[src/rtl/pmod_i2c_target_if.sv]
// pmod_i2c_target_if -- bus bundle between the I2C responder and its surroundings.
//   scl_i / sda_i : pin levels seen by the responder (asynchronous)
//   sda_oe        : responder pulls SDA low when 1
//   wr_en/wr_addr/wr_data : one-cycle register-file write
//   rd_addr / rd_data     : register-file read address (pointer) and contents
//   busy          : responder is selected by the current transfer
// The slave modport is the responder's view; master is the pad/register-file side.
interface pmod_i2c_target_if #(
  parameter int AW = 4
);
  logic          scl_i;
  logic          sda_i;
  logic          sda_oe;
  logic          wr_en;
  logic [AW-1:0] wr_addr;
  logic [7:0]    wr_data;
  logic [AW-1:0] rd_addr;
  logic [7:0]    rd_data;
  logic          busy;

  modport slave (
    input  scl_i, sda_i, rd_data,
    output sda_oe, wr_en, wr_addr, wr_data, rd_addr, busy
  );

  modport master (
    output scl_i, sda_i, rd_data,
    input  sda_oe, wr_en, wr_addr, wr_data, rd_addr, busy
  );
endinterface

[src/rtl/pmod_i2c_target.sv]
// pmod_i2c_target -- I2C responder with an 8-bit register-pointer protocol.
// A write transfer sets the pointer from its first data byte, then every further
// byte is written to the register file at the (auto-incrementing) pointer.
// A read transfer returns register contents starting at the pointer.
// The clock is never stretched.
// Ports:
//   clk : system clock
//   rst : synchronous active-high reset
//   bus : pmod_i2c_target_if.slave (SCL/SDA pins, SDA pull-down, register-file port, busy)
module pmod_i2c_target #(
  parameter logic [6:0] ADDR = 7'h20,
  parameter int         AW   = 4
) (
  input logic              clk,
  input logic              rst,
  pmod_i2c_target_if.slave bus
);
  typedef enum logic [3:0] {
    ST_IDLE, ST_ADDR, ST_ADDR_ACK, ST_PTR, ST_PTR_ACK,
    ST_WDATA, ST_WDATA_ACK, ST_RDATA, ST_RDATA_ACK, ST_WAIT
  } state_t;

  localparam logic [AW-1:0] PTR_ONE = AW'(1);

  logic [1:0]    scl_sync_reg, sda_sync_reg;
  logic          scl_prev_reg, sda_prev_reg;
  state_t        state_reg;
  logic [3:0]    bit_cnt_reg;
  logic [7:0]    shift_reg;
  logic          rw_reg;
  logic [AW-1:0] ptr_reg;
  logic          sda_oe_reg, wr_en_reg, busy_reg;
  logic [AW-1:0] wr_addr_reg;
  logic [7:0]    wr_data_reg;

  logic scl_s, sda_s, scl_rise, scl_fall, start_det, stop_det, byte_done;

  assign scl_s    = scl_sync_reg[1];
  assign sda_s    = sda_sync_reg[1];
  assign scl_rise = scl_s & ~scl_prev_reg;
  assign scl_fall = ~scl_s & scl_prev_reg;
  // SCL must be high and steady in both samples; an SDA edge coinciding with
  // an SCL edge is ordinary data, not a bus condition.
  assign start_det = scl_s & scl_prev_reg & sda_prev_reg & ~sda_s;
  assign stop_det  = scl_s & scl_prev_reg & ~sda_prev_reg & sda_s;
  assign byte_done = (bit_cnt_reg == 4'd8);

  always_ff @(posedge clk) begin
    if (rst) begin
      scl_sync_reg <= 2'b11;
      sda_sync_reg <= 2'b11;
      scl_prev_reg <= 1'b1;
      sda_prev_reg <= 1'b1;
      state_reg    <= ST_IDLE;
      bit_cnt_reg  <= 4'd0;
      shift_reg    <= 8'd0;
      rw_reg       <= 1'b0;
      ptr_reg      <= '0;
      sda_oe_reg   <= 1'b0;
      wr_en_reg    <= 1'b0;
      wr_addr_reg  <= '0;
      wr_data_reg  <= 8'd0;
      busy_reg     <= 1'b0;
    end else begin
      scl_sync_reg <= {scl_sync_reg[0], bus.scl_i};
      sda_sync_reg <= {sda_sync_reg[0], bus.sda_i};
      scl_prev_reg <= scl_s;
      sda_prev_reg <= sda_s;
      wr_en_reg    <= 1'b0;
      // Post-write increment lands the cycle after the strobe so wr_addr
      // carries the pre-increment pointer.
      if (wr_en_reg) ptr_reg <= ptr_reg + PTR_ONE;

      if (start_det) begin
        state_reg   <= ST_ADDR;
        bit_cnt_reg <= 4'd0;
        sda_oe_reg  <= 1'b0;
        busy_reg    <= 1'b0;
      end else if (stop_det) begin
        state_reg  <= ST_IDLE;
        sda_oe_reg <= 1'b0;
        busy_reg   <= 1'b0;
      end else begin
        unique case (state_reg)
          ST_IDLE, ST_WAIT: ;
          ST_ADDR, ST_PTR, ST_WDATA: begin
            if (scl_rise && !byte_done) begin
              shift_reg   <= {shift_reg[6:0], sda_s};
              bit_cnt_reg <= bit_cnt_reg + 4'd1;
            end else if (scl_fall && byte_done) begin
              bit_cnt_reg <= 4'd0;
              if (state_reg == ST_ADDR) begin
                if (shift_reg[7:1] == ADDR) begin
                  sda_oe_reg <= 1'b1;
                  busy_reg   <= 1'b1;
                  rw_reg     <= shift_reg[0];
                  state_reg  <= ST_ADDR_ACK;
                end else begin
                  sda_oe_reg <= 1'b0;
                  state_reg  <= ST_WAIT;
                end
              end else if (state_reg == ST_PTR) begin
                ptr_reg    <= shift_reg[AW-1:0];
                sda_oe_reg <= 1'b1;
                state_reg  <= ST_PTR_ACK;
              end else begin
                wr_en_reg   <= 1'b1;
                wr_addr_reg <= ptr_reg;
                wr_data_reg <= shift_reg;
                sda_oe_reg  <= 1'b1;
                state_reg   <= ST_WDATA_ACK;
              end
            end
          end
          ST_ADDR_ACK: begin
            if (scl_fall) begin
              if (!rw_reg) begin
                sda_oe_reg <= 1'b0;
                state_reg  <= ST_PTR;
              end else begin
                shift_reg  <= bus.rd_data;
                sda_oe_reg <= ~bus.rd_data[7];
                state_reg  <= ST_RDATA;
              end
            end
          end
          ST_PTR_ACK, ST_WDATA_ACK: begin
            if (scl_fall) begin
              sda_oe_reg <= 1'b0;
              state_reg  <= ST_WDATA;
            end
          end
          ST_RDATA: begin
            if (scl_rise && !byte_done) begin
              bit_cnt_reg <= bit_cnt_reg + 4'd1;
            end else if (scl_fall) begin
              if (byte_done) begin
                bit_cnt_reg <= 4'd0;
                sda_oe_reg  <= 1'b0;
                state_reg   <= ST_RDATA_ACK;
              end else begin
                shift_reg  <= {shift_reg[6:0], 1'b0};
                sda_oe_reg <= ~shift_reg[6];
              end
            end
          end
          ST_RDATA_ACK: begin
            // Pointer advances on the ACK clock's rise so rd_data has settled
            // long before the next byte is loaded on the following fall.
            if (scl_rise) begin
              ptr_reg <= ptr_reg + PTR_ONE;
              if (sda_s) begin
                state_reg <= ST_WAIT;
                busy_reg  <= 1'b0;
              end
            end else if (scl_fall) begin
              shift_reg  <= bus.rd_data;
              sda_oe_reg <= ~bus.rd_data[7];
              state_reg  <= ST_RDATA;
            end
          end
          default: state_reg <= ST_IDLE;
        endcase
      end
    end
  end

  assign bus.sda_oe  = sda_oe_reg;
  assign bus.wr_en   = wr_en_reg;
  assign bus.wr_addr = wr_addr_reg;
  assign bus.wr_data = wr_data_reg;
  assign bus.rd_addr = ptr_reg;
  assign bus.busy    = busy_reg;
endmodule

[src/flat_wrapper.sv]
// flat-port wrapper written by rule: the top's interface ports become plain ports
module pmod_i2c_target_flat 
#(
  parameter logic [6:0] ADDR = 7'h20,
  parameter int         AW   = 4
)
  (clk, rst, bus_scl_i, bus_sda_i, bus_rd_data, bus_sda_oe, bus_wr_en, bus_wr_addr, bus_wr_data, bus_rd_addr, bus_busy);
  pmod_i2c_target_if #(.AW(AW)) bus_i ();
  input logic clk;
  input logic rst;
  input wire logic [$bits(bus_i.scl_i)-1:0] bus_scl_i;
  input wire logic [$bits(bus_i.sda_i)-1:0] bus_sda_i;
  input wire logic [$bits(bus_i.rd_data)-1:0] bus_rd_data;
  output wire logic [$bits(bus_i.sda_oe)-1:0] bus_sda_oe;
  output wire logic [$bits(bus_i.wr_en)-1:0] bus_wr_en;
  output wire logic [$bits(bus_i.wr_addr)-1:0] bus_wr_addr;
  output wire logic [$bits(bus_i.wr_data)-1:0] bus_wr_data;
  output wire logic [$bits(bus_i.rd_addr)-1:0] bus_rd_addr;
  output wire logic [$bits(bus_i.busy)-1:0] bus_busy;
  assign bus_i.scl_i = bus_scl_i;
  assign bus_i.sda_i = bus_sda_i;
  assign bus_i.rd_data = bus_rd_data;
  assign bus_sda_oe = bus_i.sda_oe;
  assign bus_wr_en = bus_i.wr_en;
  assign bus_wr_addr = bus_i.wr_addr;
  assign bus_wr_data = bus_i.wr_data;
  assign bus_rd_addr = bus_i.rd_addr;
  assign bus_busy = bus_i.busy;
  pmod_i2c_target #(.ADDR(ADDR), .AW(AW)) u_core (.clk(clk), .rst(rst), .bus(bus_i));
endmodule
[config.mk]
export PLATFORM = asap7
export DESIGN_NAME = pmod_i2c_target_flat
export DESIGN_NICKNAME = d
export VERILOG_FILES = /design/src/rtl/pmod_i2c_target_if.sv /design/src/rtl/pmod_i2c_target.sv /design/src/flat_wrapper.sv
export SDC_FILE = /design/constraint.sdc
export NUM_CORES = 1
export LEC_CHECK = 0
export ABC_AREA = 1
export BUFFER_PORTS_ARGS = -buffer_cell BUFx2_ASAP7_75t_R
export CORE_ASPECT_RATIO = 1.75
export CORE_MARGIN = 0.5
export CORE_UTILIZATION = 31
export CORNER = TC
export CTS_CLUSTER_SIZE = 20
export DETAILED_ROUTE_END_ITERATION = 6
export SLEW_MARGIN = 0
export SYNTH_ARGS = -nofsm -noshare
export SYNTH_HDL_FRONTEND = slang
export SYNTH_SLANG_ARGS = --single-unit
[constraint.sdc]
# times in ps, capacitances in fF
create_clock -name clk -period 870 [get_ports clk]
set_input_delay 217.5 -clock clk [delete_from_list [all_inputs] [get_ports clk]]
set_output_delay 217.5 -clock clk [all_outputs]
set_load 5 [all_outputs]
==> flow_summary.yaml, run 1 <==
routing:
  via_per_inst: 5.768
  wire_per_inst_microns: 1.707
  dr_wl_m3_microns: 516
  drt_iter0_markers: 42
  ant_nets: 0
  wl_m2_microns: 260
  route.m4.wl_microns: 19
  dr.pass1.iters: 3
  drc: 0
  routed_wirelength_microns: 840
  vias: 2838
sta:
  fin_crit_sh_pct: 47.86
  setup_viol: 0
  worst_pin_slew_ps: 134.7
  clock_skew_ps: 4.961
  fmax_ghz: 2.402
  final.setup.tns_ps: 0
  slew-limit-headroom_pct: 57.90
  fin_crit_ps: 416.3
  final_hold_viol_count: 0
  rsz0062_at_grt: "false"
  slew_viol_final: 0
  hold_ws_ps: 42.11
pwr:
  p_leak_uw: 0.04438
  finalPower_uw: 302.4
  worst_ir_drop_vdd_uv: 1345
  power_density_nw_per_um2: 6288
yosys:
  synth_xor_xnor_area_share_pct: 1.868
  synth_seq_cells: 42
  netlist_instances: 350
  synth_area_leader_cell: "DFFHQNx1"
  ys_seq_area_share_pct: 28.52
  async_flop_share_pct: 0
  ys_types: 35
  synthFlopType: "DFFHQNx1"
  synth_simple_gate_area_share_pct: 34.06
  avgSynthCellArea_sq_um: 0.1227
  synth_compound_area_share_pct: 25.50
  synth_top_area_share_pct: 28.52
  synth_fp_nets: 362
  yosysWarnings: 1
  synth_area_leaders: "DFFHQNx1 29%, NAND2x1 7.1%, NOR2x1 6.7%, OA21x2 6.7%, OAI21x1 6.5%"
  synth_fa_ha_area_share_pct: 0
  synth_comb_area_leader: "simple AND/OR/NAND/NOR gates"
  syn_area_sq_um: 42.94
clock_network:
  holdBufCountCts: 0
  cts_root_buffer: "BUFx4"
  ctsResizeCount: 0
  cts_setup_buffers: 0
  clk_pin_slew_worst_paths_ps: 29
  cts_buffers: 5
  cts_buffer_depth: 2
  cts_tree: "done"
  worstSkewPairLatency_ps: 59
  cts_sinks: 42
  cts_max_level: 2
grt:
  grt_start_max_net_pins: 19
  overflow: 0
  grt_usage_pct: 6.587
  grt_pass1_vias: 2827
  grt_pass1_wl_microns: 1340
worst_setup_path:
  reg2regPathDepth: 5
  critical_path_class: "reg2out"
  cp-start-kind: "register"
  cp.arrival_ps: 199
  worstPathRequired_ps: 653
  end_kind: "output port"
  cp_max_fo: 5
finish:
  layout_common_cells: "51 x INVx1, 42 x DFFHQNx1, 35 x NAND2x1, 33 x NOR2x1, 30 x BUFx2"
  multiInputGateArea_sq_um: 26.38
  diodes: 0
  syn2layout_area_growth_pct: 11.99
  finalCoreUtilization_pct: 35.28
  seq_area_sq_um: 12.25
  drive_above_1_share_pct: 32.28
  layout_commonest_cell: "INVx1"
  fillers: 688
  nets: 389
die:
  num_io_pins: 31
  die_area_sq_um: 164.0
  start_util_pct: 31.50
  die_y_microns: 16.57
  row_count: 57
  core_sq_um: 136.3
  fp.dieW_microns: 9.896
min_path:
  hold_depth: 1
  hold_class: "reg2reg"
place:
  io_buffers: 30
  gp_congestion: 0.5294
  hpwl_microns: 700.8
run_status:
  run_status: "completed"
flow_run:
  cap_violations: 0
==> synthesized netlist by cell type, types with 5 or more instances <==
master / count
INVx2: 7
AO21x1: 17
INVx1: 51
DFFHQNx1: 42
OA21x2: 28
OAI21x1: 24
AND2x4: 5
NAND3x1: 11
BUFx2: 5
NAND2x2: 9
NOR2x2: 14
NAND2x1: 35
NOR2x1: 33
AND3x1: 7
AOI21x1: 23
OR3x1: 7
==> layer usage <==
layer,up-vias,share of wire [%],track usage (%)
M3,83,61,16.45
M1,1167,-,-
M6,0,0,0
M5,0,5.1,3.077
M7,-,0,0
M4,37,2.3,0.8170
M2,1551,31,10.94
==> report_power, final <==
group	switching (uW)	internal (uW)	total (uW)
clock	21.2	16.6	37.7
combinational	120	67.7	187
sequential	10.7	66.6	77.3
==> stage by stage <==
stage | std cells | area (sq um) | setup slack, ps
after floorplan | 350 | 42.94 | 485.0
after detailed placement | 484 | 47.18 | 402.3
final | 492 | 48.08 | 453.7
after global placement | 484 | 47.18 | 403.8
after CTS | 492 | 48.08 | 452.1
after global routing | 492 | 48.08 | 446.2
==> worst paths after layout <==
kind,startpoint,to,slack [ps]
max,u_core.bus.wr_en,bus_wr_en,454
min,u_core.sda_sync_reg[0],u_core.sda_sync_reg[1],42
max reg2reg,u_core.state_reg[0],u_core.bus.wr_addr[2],520
min reg2reg,u_core.sda_sync_reg[0],u_core.sda_sync_reg[1],42
==> cells by family (layout without fill, tap and decap cells) <==
kind of cell	after synthesis	count (layout)
xor gates and xnor gates	5	5
AOI/OAI and AO/OA	100	100
DFF	42	42
and+or+nand+nor	132	132
buffers and inverters	71	99
==> layout make-up <==
type,instances,area share (%)
flip-flops and latches,42,25.47
clock buffers,6,1.486
clock inverters,2,0.3942
well taps,114,6.913
repair buffers,30,4.548
multi-input cells,237,54.85
inverters,61,6.337
==> worst max-delay path, cell delays in order, from the launching register on <==
cell	delay [ps]
DFFHQNx1	70
INVx1	34
BUFx2	37
(Power assumes the default switching activity.)
==> run 2: changes to the inputs <==
- clock period: 870 -> 420 ps (I/O delays scaled with it)
==> run 2 against run 1 <==
Effect of this change:
- core utilization increased by 0.054 points
- power increased by 110%
- critical path depth increased by 3
- worst setup slack got worse by 370 ps
- cell count increased by 0.20%
- register-to-register slack got worse by 430 ps
- sequential power increased by 110%
- sequential cell count unchanged
- first-iteration DRC count decreased by 2.4%
- global-route usage increased by 0.16 points
- sequential share of layout area about the same
- clock power increased by 110%
- critical path type is now reg2reg
- largest power group unchanged
==> flow_summary.yaml, run 2 (synthesis gave the netlist of run 1 again) <==
worst_setup_path:
  cp.arrival_ps: 378
  critPathMaxStageDelay_ps: 100
  r2r_slack_ps: 88
  cp_max_fo: 14
  worstPathRequired_ps: 466
  critical_path_class: "reg2reg"
  end_kind: "register"
  critPathBufInv: 1
  cp_slowest_cell: "DFFHQNx1"
  path_common_cell: "NOR2x1"
  crit_chain: "NOR2x1 -> NAND2x1 -> NOR2x1 -> INVx1 -> OA21x2"
  crit_family: "simple AND/OR/NAND/NOR gates"
  cp-start-kind: "register"
sta:
  worst_pin_slew_ps: 129.3
  final_hold_viol_count: 0
  fin_crit_ps: 331.8
  slew_viol_final: 0
  fmax_ghz: 3.014
  rsz0062_at_grt: "false"
  clock_skew_ps: 3.505
  final.setup.tns_ps: 0
  setup_viol: 0
  slew-limit-headroom_pct: 59.59
  fin_crit_sh_pct: 79.01
flow_run:
  cap_violations: 0
clock_network:
  worstSkewPairLatency_ps: 58
  cts_sinks: 42
  holdBufCountCts: 0
  cts_max_level: 2
  clk_pin_slew_worst_paths_ps: 26
  cts_setup_buffers: 0
  cts_buffers: 5
  cts_buffer_depth: 2
  cts_root_buffer: "BUFx4"
  ctsResizeCount: 0
  cts_tree: "done"
place:
  placed_cell_area_sq_um: 47.27
  dp_cells: 485
  io_buffers: 30
  gp_congestion: 0.5226
  hpwl_microns: 718.1
die:
  die_area_sq_um: 164.0
  die_y_microns: 16.57
  fp.dieW_microns: 9.896
  start_util_pct: 31.50
  num_io_pins: 31
  row_count: 57
  core_sq_um: 136.3
routing:
  drt_iter0_markers: 41
  ant_nets: 0
  drc: 0
  routed_wirelength_microns: 865
  wl_m2_microns: 264
  vias: 2808
  via_per_inst: 5.696
  route.m4.wl_microns: 21
  dr_wl_m3_microns: 553
  dr.pass1.iters: 3
  wire_per_inst_microns: 1.755
pwr:
  worst_ir_drop_vdd_uv: 2977
  power_density_nw_per_um2: 13060
  p_leak_uw: 0.04445
min_path:
  hold_class: "reg2reg"
finish:
  drive_above_1_share_pct: 32.45
  diodes: 0
  syn2layout_area_growth_pct: 12.16
  layout_common_cells: "51 x INVx1, 42 x DFFHQNx1, 35 x NAND2x1, 33 x NOR2x1, 31 x BUFx2"
  final_cells: 493
  layout_commonest_cell: "INVx1"
  nets: 390
  final_area_sq_um: 48.16
grt:
  grt_pass1_wl_microns: 1382
  grt_pass1_vias: 2854
  grt_start_max_net_pins: 18
  overflow: 0
  grt_usage_pct: 6.745
run_status:
  run_status: "completed"
run 2: cell types whose count changed in the layout (fill, tap and decap cells not counted):
| cell | delta |
|---|---|
| BUFx2 | +1 |
| BUFx3 | +1 |
| INVx3 | -1 |
| INVx5 | +1 |
| INVx6 | -1 |
run 2: cell type report:
type	count	area, sq um
clock buffers	7	0.7873
repair buffers	31	2.274
fillers	687	88.14
flip-flops and latches	42	12.25
clock inverters	1	0.1021
well taps	114	3.324
inverters	61	3.047
multi-input cells	237	26.38
run 2: final timing paths:
| kind | depth (start not counted) | start | to |
|---|---|---|---|
| setup reg to reg | 5 | u_core.state_reg[0] | u_core.bus.wr_data[0] |
| hold reg to reg | 1 | u_core.scl_sync_reg[0] | u_core.scl_sync_reg[1] |
| hold / removal | 1 | u_core.scl_sync_reg[0] | u_core.scl_sync_reg[1] |
| setup / recovery | 5 | u_core.state_reg[0] | u_core.bus.wr_data[0] |
run 2: through the flow:
stage	hold slack, ps	power, uW	util, %	setup WS [ps]
after floorplan	45.68	541.5	-	129.6
after CTS	46.27	631.5	35.33	89.94
after detailed placement	46.53	556.7	34.68	88.24
after global routing	47.10	652.5	35.33	73.54
after global placement	46.85	555.3	34.68	93.54
final	45.55	629.0	35.33	88.18
run 2: worst register-to-register path: stages, from the launching register on:
cell and delay, ps:
DFFHQNx1 100, NOR2x1 45, NAND2x1 29, NOR2x1 45
INVx1 65, OA21x2 37
run 2: metal layers:
layer	part of all wire [%]	up-vias	global-route usage, %
M7	0	-	0
M3	64	83	17.48
M2	31	1528	11.21
M6	0	0	0
M5	3.0	0	2.190
M1	-	1169	-
M4	2.4	28	0.9161
run 2: where the power goes:
group / leakage (uW) / internal (uW) / total [uW] / switching (uW)
clock: 0.00110 / 35.4 / 77.5 / 42.0
sequential: 0.00921 / 138 / 160 / 21.7
combinational: 0.0341 / 140 / 392 / 251
total: 0.0444 / 314 / 629 / 315
==> run 3: changes to the inputs <==
- ABC_AREA: 1 -> 0
- clock period: 420 -> 350 ps (I/O delays scaled with it)
==> run 3 against run 2 <==
Effect of this change:
- via count shrank 8.9%
- synthesized cell count is 17% lower
- register-to-register slack worse by 56 ps
- sequential power increased by 9%
- critical path depth rose by 2
- design area decreased by 15%
- sequential cell count unchanged
- count of clock-buffer cells in the layout is 1 higher
- core utilization grew 0.95 points
- critical endpoint is now u_core.shift_reg[4]
==> flow_summary.yaml, run 3 <==
clock_network:
  cts_buffers: 5
  cts_sinks: 42
  ctsResizeCount: 0
  worstSkewPairLatency_ps: 57
  cts_tree: "done"
  cts_buffer_depth: 2
  cts_root_buffer: "BUFx4"
  cts_setup_buffers: 0
  holdBufCountCts: 0
  cts_max_level: 2
  clk_pin_slew_worst_paths_ps: 26
yosys:
  synthFlopType: "DFFHQNx1"
  yosysWarnings: 1
  netlist_instances: 289
  synth_top_area_share_pct: 34.33
  synth_area_leader_cell: "DFFHQNx1"
  syn_area_sq_um: 35.68
  avgSynthCellArea_sq_um: 0.1234
  async_flop_share_pct: 0
  synth_commonest_cells: "42 x DFFHQNx1, 40 x NAND2x1, 34 x INVx1, 27 x OA211x2"
  synth_most_common_cell: "DFFHQNx1"
  synth_area_leaders: "DFFHQNx1 34%, NAND2x1 9.8%, OA211x2 8.8%, AO21x1 4.2%, INVx1 4.2%"
  synth_fp_nets: 301
  ys_types: 36
  ys_seq_area_share_pct: 34.33
  synth_seq_cells: 42
worst_setup_path:
  cp_max_fo: 16
  r2r_slack_ps: 32
  cp-start-kind: "register"
  worstPathRequired_ps: 395
  end_kind: "register"
  critical_path_class: "reg2reg"
  cp.arrival_ps: 363
finish:
  layout_commonest_cell: "DFFHQNx1"
  diodes: 0
  layout_common_cells: "42 x DFFHQNx1, 40 x NAND2x1, 34 x INVx1, 31 x BUFx2, 27 x OA211x2"
  syn2layout_area_growth_pct: 14.88
  nets: 331
  fillers: 572
  drive_above_1_share_pct: 36.88
flow_run:
  cap_violations: 0
routing:
  ant_nets: 0
  via_per_inst: 6.035
  dr.pass1.iters: 4
  drc: 0
  wl_m2_microns: 233
  vias: 2559
  drt_iter0_markers: 47
  wire_per_inst_microns: 1.637
  dr_wl_m3_microns: 398
  route.m4.wl_microns: 41
  routed_wirelength_microns: 694
die:
  row_count: 52
  num_io_pins: 31
  core_sq_um: 113.0
  start_util_pct: 31.58
  die_area_sq_um: 138.4
  fp.dieW_microns: 9.109
  die_y_microns: 15.19
sta:
  worst_pin_slew_ps: 102.4
  final_hold_viol_count: 0
  final.setup.tns_ps: 0
  setup_viol: 0
  hold_ws_ps: 45.44
  fmax_ghz: 3.148
  fin_crit_ps: 317.7
  rsz0062_at_grt: "false"
  clock_skew_ps: 3.805
  slew_viol_final: 0
  slew-limit-headroom_pct: 67.99
  fin_crit_sh_pct: 90.76
grt:
  grt_pass1_vias: 2395
  grt_usage_pct: 6.599
  overflow: 0
  grt_start_max_net_pins: 25
  grt_pass1_wl_microns: 1132
place:
  io_buffers: 30
  gp_congestion: 0.5307
  hpwl_microns: 544.8
run_status:
  run_status: "completed"
pwr:
  p_leak_uw: 0.03844
  worst_ir_drop_vdd_uv: 2691
  power_density_nw_per_um2: 11240
min_path:
  hold_class: "reg2reg"
run 3: cell types whose count changed in the layout (fill, tap and decap cells not counted), moves of 10 or more:
cell / previous run / this run
AOI21x1: 23 / 4
NAND3x1: 11 / 0
NOR2x1: 33 / 17
NOR2x2: 14 / 0
OAI21x1: 24 / 3
OA211x2: 1 / 27
BUFx3: 1 / 11
INVx1: 51 / 34
OA21x2: 28 / 10
run 3: where the power goes:
part / internal, uW / total [uW] / switching (uW)
registers: 159 / 174 / 15.5
clock network: 45.8 / 92.8 / 47.0
logic: 88.9 / 193 / 104
run 3: logic make-up (layout without fill, tap and decap cells):
| family | after synthesis | count (layout) | synth area share, % |
|---|---|---|---|
| simple gates | 108 | 108 | 27.67 |
| compound gates | 76 | 76 | 24.40 |
| buf+inv | 54 | 85 | 9.563 |
| flops | 42 | 42 | 34.33 |
| xor+xnor | 9 | 9 | 4.046 |
run 3: through the flow:
step	instance area [sq um]	setup slack (ps)	power [uW]	instances	util (%)
2_1_floorplan	35.68	44.14	357.4	289	-
6_report	40.98	32.34	460.5	424	36.28
5_1_grt	40.98	21.33	477.0	424	36.28
3_3_place_gp	40.08	38.90	370.8	416	35.48
4_1_cts	40.98	33.14	461.3	424	36.28
3_5_place_dp	40.08	32.24	372.1	416	35.48
run 3: cell type report:
cell class | count | area, sq um | area share, %
Timing Repair Buffer | 41 | 3.149 | 7.684
Multi-Input combinational cell | 193 | 20.02 | 48.84
Tap cell | 104 | 3.033 | 7.399
Sequential cell | 42 | 12.25 | 29.88
Clock buffer | 8 | 0.9040 | 2.206
Inverter | 36 | 1.633 | 3.984
run 3: critical path, cell delays in order, from the launching register on:
cell and delay [ps]:
DFFHQNx1 76, INVx1 28, AND4x1 57, AOI211x1 21
OR4x1 40, BUFx3 33, NAND2x1 16, OA211x2 28
run 3: per-layer routing:
metal / track usage (%) / vias up / part of all wire [%]
M3: 15.23 / 111 / 57
M6: 0 / 0 / 0
M2: 12.69 / 1366 / 34
M1: - / 1054 / -
M5: 2.194 / 0 / 3.0
M7: 0 / - / 0
M4: 1.365 / 28 / 5.9
run 3: worst paths after layout:
| path | start | end | cells past startpoint |
|---|---|---|---|
| setup reg to reg | u_core.state_reg[3] | u_core.shift_reg[4] | 7 |
| hold / removal | u_core.sda_sync_reg[0] | u_core.sda_sync_reg[1] | 1 |
| setup / recovery | u_core.state_reg[3] | u_core.shift_reg[4] | 7 |
| hold reg to reg | u_core.sda_sync_reg[0] | u_core.sda_sync_reg[1] | 1 |
